`src/rtl/coffee_pkg.sv`:
```
// rtl/coffee_pkg.sv - shared channel state, channel indices and default timing for the button conditioner
package coffee_pkg;

  // Per-channel debounce state
  typedef enum logic [1:0] {
    IDLE         = 2'd0,
    PRESS_WAIT   = 2'd1,
    PRESSED      = 2'd2,
    RELEASE_WAIT = 2'd3
  } btn_state_e;

  localparam int NUM_BTN    = 2;
  localparam int BTN_NEXT   = 0;
  localparam int BTN_SELECT = 1;

  // Defaults sized for a 50 MHz board clock
  localparam int         DEF_DEB_CYCLES    = 1_000_000;
  localparam int         DEF_HOLD_CYCLES   = 60_000_000;
  localparam logic [1:0] DEF_REPEAT_EN     = 2'b01;
  localparam int         DEF_REPEAT_DELAY  = 25_000_000;
  localparam int         DEF_REPEAT_PERIOD = 12_500_000;

  function automatic int max2(input int a, input int b);
    return (a > b) ? a : b;
  endfunction

endpackage

```
`src/rtl/debounce_channel.sv`:
```
// rtl/debounce_channel.sv - one button channel: synchronizer, debounce FSM, auto-repeat and output stretcher
module debounce_channel
  import coffee_pkg::*;
#(
  parameter int   DEB_CYCLES    = DEF_DEB_CYCLES,
  parameter int   HOLD_CYCLES   = DEF_HOLD_CYCLES,
  parameter logic REPEAT_ON     = 1'b0,
  parameter int   REPEAT_DELAY  = DEF_REPEAT_DELAY,
  parameter int   REPEAT_PERIOD = DEF_REPEAT_PERIOD
) (
  input  logic clk,
  input  logic reset,
  input  logic btn_n_in,
  output logic btn_level,
  output logic press_pulse,
  output logic btn_out_n
);

  localparam int DEB_W   = $clog2(DEB_CYCLES + 1);
  localparam int REP_MAX = max2(REPEAT_DELAY, REPEAT_PERIOD);
  localparam int REP_W   = $clog2(REP_MAX + 1);
  localparam int HOLD_W  = $clog2(HOLD_CYCLES + 1);

  // The sample that moves the FSM out of IDLE (or into RELEASE_WAIT) is the
  // first of the qualifying run, so the counter only has to cover the rest.
  localparam logic [DEB_W-1:0]  DEB_LAST    = DEB_W'((DEB_CYCLES >= 2) ? DEB_CYCLES - 2 : 0);
  localparam logic [DEB_W-1:0]  DEB_SAT     = DEB_W'(DEB_CYCLES);
  localparam logic [REP_W-1:0]  DELAY_LAST  = REP_W'(REPEAT_DELAY - 1);
  localparam logic [REP_W-1:0]  PERIOD_LAST = REP_W'(REPEAT_PERIOD - 1);
  localparam logic [REP_W-1:0]  REP_SAT     = REP_W'(REP_MAX);
  localparam logic [HOLD_W-1:0] HOLD_LOAD   = HOLD_W'(HOLD_CYCLES);

  logic              sync1_q, sync1_d;
  logic              sync2_q, sync2_d;
  btn_state_e        state_q, state_d;
  logic [DEB_W-1:0]  deb_cnt_q, deb_cnt_d;
  logic [DEB_W-1:0]  deb_inc;
  logic [REP_W-1:0]  rep_cnt_q, rep_cnt_d;
  logic [REP_W-1:0]  rep_inc;
  logic              rep_period_q, rep_period_d;
  logic              pulse_q, pulse_d;
  logic [HOLD_W-1:0] hold_q, hold_d;
  logic              sample_n;

  // Two-flop synchronizer feed; the raw pin is never used past this point
  always_comb begin
    sync1_d = btn_n_in;
    sync2_d = sync1_q;
  end

  // Synchronizer flops idle released (high) in reset
  always_ff @(posedge clk or negedge reset) begin
    if (!reset) begin
      sync1_q <= 1'b1;
      sync2_q <= 1'b1;
    end else begin
      sync1_q <= sync1_d;
      sync2_q <= sync2_d;
    end
  end

  assign sample_n = sync2_q;

  // Next-state, debounce, repeat and hold counter logic
  always_comb begin
    state_d      = state_q;
    deb_cnt_d    = deb_cnt_q;
    rep_cnt_d    = '0;
    rep_period_d = 1'b0;
    pulse_d      = 1'b0;
    hold_d       = hold_q;

    deb_inc = (deb_cnt_q == DEB_SAT) ? deb_cnt_q : deb_cnt_q + DEB_W'(1);
    rep_inc = (rep_cnt_q == REP_SAT) ? rep_cnt_q : rep_cnt_q + REP_W'(1);

    case (state_q)
      IDLE: begin
        if (!sample_n) begin
          state_d   = PRESS_WAIT;
          deb_cnt_d = '0;
        end
      end
      PRESS_WAIT: begin
        if (sample_n) begin
          state_d = IDLE;
        end else if (deb_cnt_q >= DEB_LAST) begin
          state_d = PRESSED;
          pulse_d = 1'b1;
        end else begin
          deb_cnt_d = deb_inc;
        end
      end
      PRESSED: begin
        if (sample_n) begin
          // Leaving PRESSED drops the repeat state via the defaults above
          state_d   = RELEASE_WAIT;
          deb_cnt_d = '0;
        end else if (REPEAT_ON) begin
          rep_period_d = rep_period_q;
          if (rep_cnt_q == (rep_period_q ? PERIOD_LAST : DELAY_LAST)) begin
            pulse_d      = 1'b1;
            rep_cnt_d    = '0;
            rep_period_d = 1'b1;
          end else begin
            rep_cnt_d = rep_inc;
          end
        end
      end
      RELEASE_WAIT: begin
        if (!sample_n) begin
          // Release bounce: back to PRESSED silently, repeat delay restarts
          state_d = PRESSED;
        end else if (deb_cnt_q >= DEB_LAST) begin
          state_d = IDLE;
        end else begin
          deb_cnt_d = deb_inc;
        end
      end
      default: begin
        state_d = IDLE;
      end
    endcase

    // Every visible pulse (re)loads the stretcher
    if (pulse_q) begin
      hold_d = HOLD_LOAD;
    end else if (hold_q != '0) begin
      hold_d = hold_q - HOLD_W'(1);
    end
  end

  // Channel state register
  always_ff @(posedge clk or negedge reset) begin
    if (!reset) begin
      state_q      <= IDLE;
      deb_cnt_q    <= '0;
      rep_cnt_q    <= '0;
      rep_period_q <= 1'b0;
      pulse_q      <= 1'b0;
      hold_q       <= '0;
    end else begin
      state_q      <= state_d;
      deb_cnt_q    <= deb_cnt_d;
      rep_cnt_q    <= rep_cnt_d;
      rep_period_q <= rep_period_d;
      pulse_q      <= pulse_d;
      hold_q       <= hold_d;
    end
  end

  assign btn_level   = (state_q == PRESSED) || (state_q == RELEASE_WAIT);
  assign press_pulse = pulse_q;
  assign btn_out_n   = (hold_q == '0);

endmodule

```
`src/rtl/button_conditioner.sv`:
```
// rtl/button_conditioner.sv - two independent debounced, auto-repeating, stretched push-button channels
module button_conditioner
  import coffee_pkg::*;
#(
  parameter int         DEB_CYCLES    = DEF_DEB_CYCLES,
  parameter int         HOLD_CYCLES   = DEF_HOLD_CYCLES,
  parameter logic [1:0] REPEAT_EN     = DEF_REPEAT_EN,
  parameter int         REPEAT_DELAY  = DEF_REPEAT_DELAY,
  parameter int         REPEAT_PERIOD = DEF_REPEAT_PERIOD
) (
  input  logic               clk,
  input  logic               reset,
  input  logic [NUM_BTN-1:0] btn_n_in,
  output logic [NUM_BTN-1:0] btn_level,
  output logic [NUM_BTN-1:0] press_pulse,
  output logic [NUM_BTN-1:0] btn_out_n
);

  debounce_channel #(
    .DEB_CYCLES    (DEB_CYCLES),
    .HOLD_CYCLES   (HOLD_CYCLES),
    .REPEAT_ON     (REPEAT_EN[BTN_NEXT]),
    .REPEAT_DELAY  (REPEAT_DELAY),
    .REPEAT_PERIOD (REPEAT_PERIOD)
  ) u_next (
    .clk         (clk),
    .reset       (reset),
    .btn_n_in    (btn_n_in[BTN_NEXT]),
    .btn_level   (btn_level[BTN_NEXT]),
    .press_pulse (press_pulse[BTN_NEXT]),
    .btn_out_n   (btn_out_n[BTN_NEXT])
  );

  debounce_channel #(
    .DEB_CYCLES    (DEB_CYCLES),
    .HOLD_CYCLES   (HOLD_CYCLES),
    .REPEAT_ON     (REPEAT_EN[BTN_SELECT]),
    .REPEAT_DELAY  (REPEAT_DELAY),
    .REPEAT_PERIOD (REPEAT_PERIOD)
  ) u_select (
    .clk         (clk),
    .reset       (reset),
    .btn_n_in    (btn_n_in[BTN_SELECT]),
    .btn_level   (btn_level[BTN_SELECT]),
    .press_pulse (press_pulse[BTN_SELECT]),
    .btn_out_n   (btn_out_n[BTN_SELECT])
  );

endmodule

```
`config.mk`:
```
export PLATFORM = asap7
export DESIGN_NAME = button_conditioner
export DESIGN_NICKNAME = d
export VERILOG_FILES = /design/src/rtl/coffee_pkg.sv /design/src/rtl/debounce_channel.sv /design/src/rtl/button_conditioner.sv
export SDC_FILE = /design/constraint.sdc
export NUM_CORES = 1
export LEC_CHECK = 0
export BUFFER_PORTS_ARGS = -buffer_cell BUFx2_ASAP7_75t_R
export CORE_MARGIN = 2
export CORE_UTILIZATION = 63
export CORNER = TC
export CTS_CLUSTER_DIAMETER = 10
export CTS_CLUSTER_SIZE = 10
export DETAILED_ROUTE_END_ITERATION = 16
export HOLD_SLACK_MARGIN = 2.0
export PLACE_DENSITY = 0.82
export SYNTH_ARGS = -nofsm -noshare
export SYNTH_HDL_FRONTEND = slang
export SYNTH_SLANG_ARGS = --single-unit
```
`constraint.sdc`:
```
# times in ps, capacitances in fF
create_clock -name clk -period 370 [get_ports clk]
set_input_delay 18.5 -clock clk [delete_from_list [all_inputs] [get_ports clk]]
set_output_delay 18.5 -clock clk [all_outputs]
set_load 5 [all_outputs]
```
======== After elaboration in Yosys (flattened, before gate mapping) ========
Index checks and enable logic that the tools add are counted.
word-level totals
  register bits ........................... 128
  bits in latches ......................... 0
  memory bits (writable) .................. 0
  memory bits (read-only) ................. 0
  bits of input ports ..................... 4
  output and inout bits ................... 6
  logic and storage cells ................. 107
  memories ................................ 0
operators by class
  add/subtract/negate cells ............... 5
  multiply operators ...................... 0
  div/mod/pow operators ................... 0
  order comparisons ....................... 2
  equal/unequal tests ..................... 24
  shift-type cells ........................ 0
  multiplexer cells ....................... 48
  bitwise gates (word level) .............. 0
  reductions and logical operators ........ 14
operator list
  cell                                                        number
  two-way mux 20 bit                                          12
  case mux 20 bit (4 select lines)                            2
  two-way mux 25 bit                                          5
  two-way mux 26 bit                                          4
  zero test 26 bit                                            2
  nonzero test 26 bit                                         2
  subtractor 26 x 1 -> 26 bit (second input constant)         2
  adder 20 x 1 -> 20 bit (second input constant)              2
  == test 20 bit (second input constant)                      2
  greater-or-equal comparator 20 bit (second input constant)  2
  adder 25 x 1 -> 25 bit (second input constant)              1
  == test 25 bit                                              1
  == test 25 bit (second input constant)                      1
  two-way mux 2 bit                                           12
  case mux 2 bit (4 select lines)                             2
  AND reduction 4 bit                                         4
  two-way mux 1 bit                                           10
  != test 3 x 1 -> 1 bit (second input constant)              3
  == test 2 bit (second input constant)                       4
  != test 2 x 1 -> 1 bit (second input constant)              4
  != test 2 bit (second input constant)                       4
  != test 3 bit (second input constant)                       2
  == test 2 x 1 -> 1 bit (second input constant)              2
  zero test 2 bit                                             2
  4 further kinds                                             6

======== Logic depth before layout (Yosys ltp) ========
Gate-level depths: netlist (run 1).
  depth after elaboration ................. 5
  gate-level depth with buffers ........... 7
  gate-level depth less buffers ........... 6

======== Cells and area by module ========
From an unflattened synthesis (run 1), not the netlist that was laid out.
second synthesis, totals
  cells, all modules ...................... 644
  area total of the unflattened synthesis .. 99.188 µm²
modules (own cells, without submodules)
  module                        instances  cells each  area an instance (µm²)  sequential area each (µm²)
  debounce_channel at u_next    1          378         58.597                  29.189
  debounce_channel at u_select  1          266         40.591                  19.333

======== Worst setup path before layout (run 1) ========
No wires, ideal clock.
  kind .................................... register to register
  start point ............................. register u_next.rep_cnt_q[1]
  end point ............................... register u_next.rep_cnt_q[20]
  setup time .............................. 18.8 ps
  arrival ................................. 306.1 ps
  data required time ...................... 351.2 ps
  setup slack ............................. 45.2 ps
  stages on the path, launching flop included .. 8
  buffers on the path ..................... 2
  clock period less this slack ............ 324.8 ps
  cells stage by stage .................... DFFASRHQNx1 > OR5x1 > BUFx3 > OR4x1 > BUFx3 > OR3x1 > XOR2x2 > AND2x2
on the way
  cells in the longest elaborated chain, start to end .. 5
  elaborated cells on any way between the ends .. 8
  those cells by class .................... add/sub (1); eq/ne (3); mux (4)
ends and longest elaborated chain
  what                    line                     RTL
  from (decl)             debounce_channel.sv:38   logic [REP_W-1:0] rep_cnt_q, rep_cnt_d;
  from (signal assigned)  debounce_channel.sv:144  rep_cnt_q <= rep_cnt_d;
  adder 25 x 1 -> 25 bit  debounce_channel.sv:74   rep_inc = (rep_cnt_q == REP_SAT) ? rep_cnt_q : rep_cnt_q + REP_W'(1);
  two-way mux 25 bit      debounce_channel.sv:74
  two-way mux 25 bit      debounce_channel.sv:100  if (rep_cnt_q == (rep_period_q ? PERIOD_LAST : DELAY_LAST)) begin
  two-way mux 25 bit      debounce_channel.sv:94   if (sample_n) begin
  two-way mux 25 bit      debounce_channel.sv:76   case (state_q)
Parallel ways exist; a longest one is shown, timed or not. The select of a mux whose other input is x is not followed.
A chain may end at the register's enable or synchronous reset.

======== Final worst setup path (run 1) ========
  start point ............................. register u_select.deb_cnt_q[18]
  end point ............................... register u_select.deb_cnt_q[4]
on the way
  cells in the longest elaborated chain, start to end .. 5
  elaborated cells on any way between the ends .. 7
  those cells by class .................... order compare (1); eq/ne (1); mux (5)
ends and longest elaborated chain
  what                                                                        line                                             RTL
  from (decl)                                                                 debounce_channel.sv:36                           logic [DEB_W-1:0] deb_cnt_q, deb_cnt_d;
  from (signal assigned)                                                      debounce_channel.sv:143                          deb_cnt_q <= deb_cnt_d;
  branches (longest 2 deep; another with greater-or-equal comparator 20 bit)  --
  two-way mux 20 bit *                                                        debounce_channel.sv:86, debounce_channel.sv:113
  two-way mux 20 bit, on equally long branches                                debounce_channel.sv:110, debounce_channel.sv:84
  case mux 20 bit (4 select lines) *                                          debounce_channel.sv:76
Every way passes the cells marked *. The select of a mux whose other input is x is not followed.

==> metrics.txt, run 1 <==
Setup TNS Final 0 ps; CP required 433 ps; Startpoint Class register; IO Pins 10; dpl hpwl about 1.2 mm; switching part of the total 31.37%; Async S/R FF share, synth 100.0%; M3 wire length 954 um; crit path max fanout 30; vias per cell 7.351; Layout area overhead 13.17%; post-synthesis sequential area ratio 46.44%; post-CTS setup repair buffer count 0; final setup violation count 0; Max IR drop VDD 0.002408 V; clock skew 5.111 ps; Initial Util 64.33%; unrepaired setup endpoints after global routing false; delay-heaviest family, CP simple AND/OR/NAND/NOR gates; PortBufs 9; Tmin final 350.1 ps; CP Class reg2reg; # nets final 855; GR Overflow Total 0; synthesized instance count 701; post-route ant nets 0; Hold Vio Cnt, Final 0; Yosys warnings 1; worst skew pair latency 84 ps; fill cell count between 700 and 800; synthesized area per cell between 0.1 and 0.15 um2; Placer Congestion 0.5827; outcome finished clean; total CTS buffers 17; first-pass GRT wire length 2.967 mm; share of cells above drive strength 1 22.83%; critical-path cell list OR5x1, OR4x1, OA211x2, NAND3x1, AND3x1; top post-synthesis cells by area DFFASRHQNx1, AND3x1, OAI21x1; Worst path slowest cell OA211x2; Fmax 2857 MHz; # clock sinks 128; xor/xnor cell area share of the yosys netlist 3.698%; Synth Flop Type DFFASRHQNx1; M2 WL 622 um; Cell Pwr Density between 5000 and 6000 nW/um2; Die Footprint roughly 280 um2; R2R Path Start u_select.deb_cnt_q[18]; number of max-cap violations 0; Clk pwr share 58.7%; total wire length approximately 1.8 mm; vias in the first global route 6512; Max clock buf depth 2; post-synthesis adder-cell area fraction 0%; post-synthesis simple-gate area fraction 28.23%; Design Area, Final 118.2 um2; pin slew with the least headroom to its limit approximately 250 ps; Critical Path Start u_select.deb_cnt_q[18]; WL M4 149 um; internal power 0.4666 mW; area leader, netlist DFFASRHQNx1; clk root buf BUFx4; Die Ht 16.88 um; TritonCTS clock tree done; Arr. time, crit path 413 ps; synth unique cells 36; Tcrit/Tclk final 94.61%; GR Util All Layers around 7.7%; combinational share of power 6.2%; Post-Place Cell Area 112.1 um2; Antenna Cells 0; P_leak 93.59 nW; Core ar. 162.4 um2; #FFs+latches synth between 100 and 150; Sequential Power Share 35.1%; initial drt markers 247; # rows between 40 and 50; Hold/Removal Path Class in2async; Die W between 15 and 20 um; Power Total 0.6799 mW; 1st-pass router iterations 4; NetSw 0.2133 mW; vias 7035; Clock transition at path regs roughly 15 ps; CP bufs+invs 0; area fraction in compound gates after synthesis between 10% and 20%; largest net degree at the start of global routing 54; wire per inst 1.832 um; DRC 0; Rel. slew slack 23.22%; post-synth top area share 46.44%; max incr delay on CP approximately 77 ps; commonest non-fill, non-tap cells in the layout DFFASRHQNx1, TIEHIx1, AND3x1; largest family of logic cells by synthesized area simple AND/OR/NAND/NOR gates; H-tree levels 4; CP endpoint kind register; Slew Viols, Final 0; synthesized cell area 104.5 um2
sequential cells by signal, summed over array words and instances (netlist names):
register and cells:
u_next.sample_n 1, u_next.hold_q 26, u_select.sync1_q 1, u_next.sync1_q 1, u_next.press_pulse 1, u_next.rep_period_q 1
u_next.rep_cnt_q 25, u_select.deb_cnt_q 20, u_select.state_q 2, u_select.press_pulse 1, u_select.hold_q 26, u_next.state_q 2
u_select.sample_n 1, u_next.deb_cnt_q 20
layout make-up:
| cell class | instances | area, um2 | area share (%) |
|---|---|---|---|
| clock buffers | 19 | 3.718 | 3.144 |
| clock inverters | 12 | 1.050 | 0.8878 |
| well taps | 94 | 2.741 | 2.318 |
| repair buffers | 41 | 3.412 | 2.885 |
| inverters | 60 | 2.639 | 2.232 |
| flip-flops and latches | 128 | 48.52 | 41.04 |
| multi-input cells | 475 | 50.56 | 42.76 |
| tie cells | 128 | 5.599 | 4.735 |
cells by family (layout without fill, tap and decap cells):
logic type,after synthesis,after routing
AO/OA/AOI/OAI,149,149
XOR/XNOR,24,24
buffers and inverters,97,132
flip-flops,128,128
other,1,128
AND/OR/NAND/NOR,302,302
power groups by stage:
stage | combinational (mW) | sequential [mW] | clock, mW
after global placement | 0.0380 | 0.244 | 0
after global routing | 0.0452 | 0.238 | 0.417
after detailed placement | 0.0387 | 0.244 | 0
final | 0.0424 | 0.238 | 0.399
after CTS | 0.0417 | 0.238 | 0.403
after floorplan | 0.0290 | 0.242 | 0
stage by stage:
stage | hold WS, ps | cells | worst slack [ps] | util [%]
2_1_floorplan | -8.168 | 828 | 45.16 | -
3_3_place_gp | 24.07 | 910 | 31.67 | 69.05
3_5_place_dp | 24.01 | 910 | 25.68 | 69.05
4_1_cts | 14.57 | 957 | 4.684 | 72.70
5_1_grt | 12.61 | 957 | 13.32 | 72.81
6_report | 16.00 | 957 | 19.93 | 72.81
final timing paths:
kind	end	slack, ps	cells after the start
setup / recovery	u_select.deb_cnt_q[4]	20	5
hold / removal	u_next.hold_q[23]	16	6
setup reg to reg	u_select.deb_cnt_q[4]	20	5
hold reg to reg	u_select.sample_n	48	1
max in group asynchronous	u_select.deb_cnt_q[8]	241	6
min in group clk	u_select.sync1_q	22	6
cells in the mapped netlist, types with 2 or more instances:
cell type    count
AND2x2          36
AND3x1          65
AND4x1          19
AND5x1          14
AND5x2           2
AO21x1          34
AO221x1          3
AO31x2           4
AOI211x1         5
AOI21x1         22
AOI22x1          3
BUFx2           28
BUFx3            8
DFFASRHQNx1    128
INVx1           59
NAND2x1         41
NAND3x1         11
NOR2x1          28
NOR3x1           8
OA211x2         16
OA21x2          26
OAI21x1         34
OR2x2           14
OR3x1           33
OR4x1           23
OR5x1            6
XNOR2x2         11
XOR2x2          12
worst reg2reg max path: cells and delay by family (launching register included):
| family | cells | stage delay, ps |
|---|---|---|
| simple gates | 4 | 178 |
| compound gates | 1 | 77 |
| flops | 1 | 75 |
metal layers:
metal / share of wire, % / global-route usage (%) / vias up
M7: 0 / 0 / -
M6: 0 / 0 / 0
M5: 1.5 / 1.947 / 0
M4: 8.5 / 1.873 / 29
M3: 54 / 16.51 / 388
M2: 35 / 16.91 / 3977
M1: - / - / 2641
timing repair:
action / 4_1_cts / 5_1_grt
hold buffers: 16 / 0
gates resized for setup: 0 / 1
endpoints found under the hold margin: 55 / 0
setup endpoints to repair: 0 / 1
Power figures use the tool's default switching activity.
==> inputs of run 2 (changes only) <==
--- a/config.mk
+++ b/config.mk
@@ -16,4 +16,6 @@
 export PLACE_DENSITY = 0.82
 export SYNTH_ARGS = -nofsm -noshare
 export SYNTH_HDL_FRONTEND = slang
+export SYNTH_HIERARCHICAL = 1
+export SYNTH_MINIMUM_KEEP_SIZE = 0
 export SYNTH_SLANG_ARGS = --single-unit
==> run 2 against run 1 <==
  * Die area is 3.9% lower
  * Critical path depth is 1 higher
  * Largest cell class is now flip-flops and latches
  * Critical endpoint is now btn_out_n[0]
  * Core utilization rose by 3.8 points
  * Clock-buffer cell count increased by 3
  * Setup slack got worse by 8.3 ps
  * Fmax shrank 2.3%
  * Via count is 4.0% lower
  * Synthesized area shrank 5.1%
  * First-iteration DRC count fell by 23%
  * Flip-flop and latch count unchanged
  * Combinational power is 9.9% higher
==> metrics.txt, run 2 <==
outcome finished clean; vias in the first global route 6037 (-7.3%); synth cell count leaders DFFASRHQNx1, AND3x1, NAND2x1; Worst path slowest cell DFFASRHQNx1; worst reg2reg path depth 6 (+1); top post-synthesis cells by area DFFASRHQNx1, AND3x1, NAND2x1; DRC 0 (unchanged); Setup TNS Final 0 ps (unchanged); H-tree levels 4 (unchanged); clock skew 4.915 ps (-0.1964 ps); share of cells above drive strength 1 27.23% (+4.4 points); CP required 352 ps (-82 ps); post-route ant nets 0 (unchanged); flop2flop setup slack 16 ps (-4 ps); PortBufs 9 (unchanged); synthesized area per cell 0.1540 um2 (+3.3%); # clock sinks 128 (unchanged); critical-path cell list AND5x2, AND4x1, NAND3x1, BUFx3, INVx1, BUFx2; top-count cell post-synth DFFASRHQNx1; max incr delay on CP 67 ps (-10 ps); number of max-cap violations 0 (unchanged); Startpoint Class register; Tmin final 358.4 ps (+8.293 ps); Clock transition at path regs 15 ps (about the same); total CTS buffers 17 (unchanged); vias per cell 7.253 (-1.3%); first-pass GRT wire length 2.743 mm (-7.5%); wire per inst 1.731 um (-5.5%); vias 6753 (-4.0%); DP Cell Count 878 (-3.5%); clk root buf BUFx4; Max clock buf depth 2 (unchanged); dpl hpwl 1.124 mm (-7.2%); IO Pins 10 (unchanged); TritonCTS clock tree done; Async S/R FF share, synth 100.0% (unchanged); Slew Viols, Final 0 (unchanged); pin slew with the least headroom to its limit 203.9 ps (-41.81 ps); Die Footprint 273.8 um2 (-3.9%); Arr. time, crit path 340 ps (-74 ps); Fmax 2790 MHz (-2.3%); post-synth top area share 48.92% (+2.5 points); M3 wire length 862 um (-9.6%); R2R Path Start u_next/rep_cnt_q[4]; 1st-pass router iterations 4 (unchanged); Placer Congestion 0.5633 (-3.3%); post-synthesis sequential area ratio 48.92% (+2.5 points); Hold Vio Cnt, Final 0 (unchanged); CP endpoint kind primary output; # nets final 832 (-2.7%); Post-Layout Cell Count 931 (-2.7%); synthesized instance count 644 (-8.1%); area leader, netlist DFFASRHQNx1; Top Registers u_next/hold_q: 26 flops, u_select/hold_q: 26 flops, u_next/rep_cnt_q: 25 flops; crit path max fanout 11 (-63%); Layout area overhead 17.07%; largest net degree at the start of global routing 71 (+31%); Initial Util 65.45% (+1.1 points); Synth Flop Type DFFASRHQNx1; GR Overflow Total 0 (unchanged); Yosys warnings 34 (+33); worst skew pair latency 83 ps (about the same); M2 WL 607 um (-2.4%); total wire length 1.612 mm (-8.0%); commonest non-fill, non-tap cells in the layout DFFASRHQNx1, TIEHIx1, AND3x1; Antenna Cells 0 (unchanged); Die Ht 16.55 um (-2.0%); P_leak 94.72 nW (+1.2%); #FFs+latches synth 128 (unchanged); Tcrit/Tclk final 96.86% (+2.2 points); Hold/Removal Path Class in2async; initial drt markers 191 (-23%); Die W 16.55 um (-2.0%); GR Util All Layers 7.211% (-0.46 points); Cell Pwr Density 6230 nW/um2 (+8.4%); synth unique cells 33 (-8.3%); Core ar. 151.6 um2 (-6.7%); Power Total 0.7234 mW (+6.4%); Max IR drop VDD 0.002793 V (+16%); Rel. slew slack 36.29% (+13 points); synthesized cell area 99.19 um2 (-5.1%); Hold Slack 19.01 ps (+3.015 ps); WL M4 119 um (-20%); Worst R2R End u_next/rep_cnt_q[22]; CP Class reg2out; final setup violation count 0 (unchanged); # rows 45 (-4.3%)
-- run 2: final cells by class --
class                      instances  area [um2]
tie                              128       5.599
fill                             738       35.44
sequential                       128       48.52
clock buffer                      22       4.359
clock inverter                    10      0.8748
inverter                          43       1.881
tap                               90       2.624
timing repair buffer              61       5.059
multi-input combinational        449       47.20
-- run 2: timing repair --
action / 4_1_cts / 5_1_grt
hold buffers: 14 / 1
setup buffers: 2 / 4
resized for setup: 1 / 1
endpoints found under the hold margin: 42 / 1
setup endpoints to repair: 1 / 1
-- run 2: how the worst max path moves through the flow --
| stage | from | end | slack [ps] | cells after the start |
|---|---|---|---|---|
| 2_1_floorplan | u_next/rep_cnt_q[1] | u_next/rep_cnt_q[22] | 12 | 6 |
| 3_3_place_gp | u_next/rep_cnt_q[4] | u_next/rep_cnt_q[22] | 28 | 6 |
| 3_5_place_dp | u_next/rep_cnt_q[4] | u_next/rep_cnt_q[22] | 24 | 6 |
| 4_1_cts | u_next/hold_q[11] | btn_out_n[0] | 0.8 | 6 |
| 5_1_grt | u_next/hold_q[11] | btn_out_n[0] | -0.2 | 6 |
| 6_report | u_next/hold_q[11] | btn_out_n[0] | 12 | 6 |
-- run 2: routing by layer --
| layer | vias up | GRT usage (%) |
|---|---|---|
| M3 | 367 | 15.02 |
| M2 | 3846 | 16.18 |
| M4 | 29 | 2.049 |
| M7 | - | 0 |
| M1 | 2505 | - |
| M5 | 4 | 1.780 |
| M6 | 2 | 0 |
-- run 2: cells by family after synthesis --
family,Yosys count,share of synthesized area [%]
other,2,0.08820
buffers and inverters,65,3.601
xor gates and xnor gates,41,6.644
DFF,128,48.92
AOI/OAI and AO/OA,104,12.05
and+or+nand+nor,304,28.69
-- run 2: worst max-delay path: cells and delay by family (launching register included) --
| family | cells | cell delay, ps |
|---|---|---|
| buffers and inverters | 3 | 71 |
| flip-flops | 1 | 67 |
| AND/OR/NAND/NOR | 3 | 115 |
-- run 2: through the flow --
stage | utilization [%] | cell area, um2 | setup WS [ps]
finish | 76.61 | 116.1 | 11.64
global route | 76.61 | 116.1 | -0.1613
CTS | 76.22 | 115.5 | 0.8015
detailed placement | 71.97 | 109.1 | 23.68
global placement | 71.97 | 109.1 | 28.14
floorplan | - | 104.7 | 11.70
-- run 2: power breakdown --
| group | internal [mW] | leakage (nW) | switching [mW] | total, mW |
|---|---|---|---|---|
| sequential | 0.239 | 18.3 | 0.00930 | 0.248 |
| combinational | 0.0155 | 68.9 | 0.0310 | 0.0466 |
| clock | 0.255 | 7.52 | 0.173 | 0.428 |
| total | 0.510 | 94.7 | 0.214 | 0.723 |
==> inputs of run 3 (changes only) <==
--- a/config.mk
+++ b/config.mk
@@ -7,13 +7,13 @@
 export LEC_CHECK = 0
 export BUFFER_PORTS_ARGS = -buffer_cell BUFx2_ASAP7_75t_R
 export CORE_MARGIN = 2
-export CORE_UTILIZATION = 63
+export CORE_UTILIZATION = 55
 export CORNER = TC
 export CTS_CLUSTER_DIAMETER = 10
 export CTS_CLUSTER_SIZE = 10
 export DETAILED_ROUTE_END_ITERATION = 16
 export HOLD_SLACK_MARGIN = 2.0
-export PLACE_DENSITY = 0.82
+export PLACE_DENSITY = 0.73
 export SYNTH_ARGS = -nofsm -noshare
 export SYNTH_HDL_FRONTEND = slang
 export SYNTH_HIERARCHICAL = 1
==> run 3 against run 2 <==
  * Setup slack gained 2.3 ps
  * Sequential power shrank 2%
  * Critical path depth is the same
  * Global-route usage shrank 0.41 points
  * Via count shrank 3.0%
  * Sequential share of layout area shrank 0.13 points
  * Design area grew 0.31%
  * Final cell count grew 0.86%
  * Core utilization shrank 11 points
  * Non-clock buffer count is the same
  * First-iteration DRC count shrank 30%
  * Clock power grew 2%
==> metrics.txt, run 3 (same netlist as run 2, synthesis figures left out) <==
Max clock buf depth 2 (unchanged); vias in the first global route 6185 (+2.5%); GR Overflow Total 0 (unchanged); # rows 49 (+8.9%); Clock transition at path regs 13 ps (-2 ps); Fmax 2809 MHz (+0.65%); worst skew pair latency 83 ps (about the same); R2R Path Start u_next/rep_cnt_q[4]; Post-Place Cell Area 109.6 um2 (+0.51%); wire per inst 1.758 um (+1.5%); Die W 17.43 um (+5.3%); total CTS buffers 17 (unchanged); initial drt markers 133 (-30%); share of cells above drive strength 1 27.11% (-0.12 points); PortBufs 9 (unchanged); switching part of the total 26.76% (-2.8 points); post-route ant nets 0 (unchanged); GR Util All Layers 6.804% (-0.41 points); Layout area overhead 17.43%; Top Registers u_next/hold_q: 26 flops, u_select/hold_q: 26 flops, u_next/rep_cnt_q: 25 flops; Hold Vio Cnt, Final 0 (unchanged); TritonCTS clock tree done; fill cell count 878 (+19%); pin slew with the least headroom to its limit 230.9 ps (+27.06 ps); Die Ht 17.43 um (+5.3%); Initial Util 56.21% (-9.2 points); largest net degree at the start of global routing 48 (-32%); Startpoint Class register; Tmin final 356.1 ps (-2.314 ps); combinational share of power 7.8% (+1.4 points); Max IR drop VDD 0.002860 V (+2.4%); # clock sinks 128 (unchanged); Arr. time, crit path 419 ps (+79 ps); NetSw 0.1978 mW (-7.5%); Power Total 0.7394 mW (+2.2%); CP required 433 ps (+81 ps); Sequential Power Share 33.0% (-1.3 points); # nets final 832 (unchanged); Rel. slew slack 27.83% (-8.5 points); first-pass GRT wire length 2.810 mm (+2.4%); internal power 0.5415 mW (+6.3%); IO Pins 10 (unchanged); number of max-cap violations 0 (unchanged); vias per cell 6.978 (-3.8%); Design Area, Final 116.5 um2 (+0.31%); crit path max fanout 6 (-5); Tcrit/Tclk final 96.23% (-0.63 points); total wire length 1.651 mm (+2.4%); H-tree levels 4 (unchanged); final setup violation count 0 (unchanged); worst reg2reg path depth 6 (unchanged); commonest non-fill, non-tap cells in the layout DFFASRHQNx1, TIEHIx1, AND3x1; vias 6552 (-3.0%); Worst R2R End u_next/rep_cnt_q[22]; flop2flop setup slack 14 ps (-2 ps); 1st-pass router iterations 4 (unchanged); Die Footprint 303.8 um2 (+11%); outcome finished clean; Cell Pwr Density 6348 nW/um2 (+1.9%); DRC 0 (unchanged); unrepaired setup endpoints after global routing false; Setup TNS Final 0 ps (unchanged); clk root buf BUFx4; Placer Congestion 0.5616 (-0.30%); dpl hpwl 1.152 mm (+2.5%); Core ar. 176.5 um2 (+16%); Antenna Cells 0 (unchanged); Hold/Removal Path Class in2async; P_leak 94.38 nW (-0.36%); Clk pwr share 59.1% (about the same); CP Class reg2reg; CP endpoint kind register; clock skew 5.418 ps (+0.5030 ps); Slew Viols, Final 0 (unchanged)
[run 3: per-stage QoR]
step	instances	hold WS, ps	worst slack [ps]	util (%)
detailed placement	889	24.04	22.62	62.13
global route	939	5.034	3.925	66.01
global placement	889	24.10	25.83	62.13
finish	939	9.039	13.95	66.01
CTS	935	3.044	6.235	65.82
floorplan	770	-8.168	11.70	-
[run 3: worst max-delay path by stage]
stage                                     start  slack, ps  depth (start not counted)                endpoint
after global routing        u_select/hold_q[16]          4                          5            btn_out_n[1]
after detailed placement  u_select/deb_cnt_q[2]         23                          6  u_select/deb_cnt_q[16]
after global placement      u_next/rep_cnt_q[4]         26                          6    u_next/rep_cnt_q[22]
after floorplan             u_next/rep_cnt_q[1]         12                          6    u_next/rep_cnt_q[22]
after CTS                      u_next/hold_q[8]          6                          5            btn_out_n[0]
final                       u_next/rep_cnt_q[4]         14                          6    u_next/rep_cnt_q[22]
[run 3: timing repair]
item / 4_1_cts / 5_1_grt
gates resized for setup: 1 / 0
hold buffers: 14 / 1
setup buffers: 0 / 3
pin swaps: 0 / 1
cloned: 0 / 0
endpoints found under the hold margin: 53 / 1
setup endpoints to repair: 1 / 1
[run 3: cell type report]
class / instances / area (um2) / area share, %
repair buffers: 61 / 5.118 / 4.394
multi-input cells: 449 / 47.14 / 40.47
well taps: 98 / 2.858 / 2.453
inverters: 43 / 1.881 / 1.615
clock inverters: 2 / 0.1458 / 0.1252
tie cells: 128 / 5.599 / 4.807
clock buffers: 30 / 5.220 / 4.481
flip-flops and latches: 128 / 48.52 / 41.66
[run 3: worst max-delay path, cell delays in order (launching register included)]
cell,delay [ps]
DFFASRHQNx1,65
OR5x1,55
OR5x1,65
OR3x1,49
OR3x1,43
XOR2x2,38
AND2x2,19
[run 3: power by group through the flow]
stage          clock [mW]  combinational, mW  sequential [mW]
6_report            0.437             0.0580            0.244
5_1_grt             0.456             0.0618            0.245
2_1_floorplan           0             0.0328            0.252
3_3_place_gp            0             0.0539            0.249
4_1_cts             0.442             0.0575            0.244
3_5_place_dp            0             0.0545            0.250
[run 3: per-layer routing]
metal / routed length, um / up-vias / track usage, %
M1: - / 2504 / -
M2: 638 / 3729 / 15.18
M3: 892 / 290 / 14.41
M4: 97 / 29 / 1.858
M5: 23 / 0 / 1.567
M6: 0 / 0 / 0
M7: 0 / - / 0
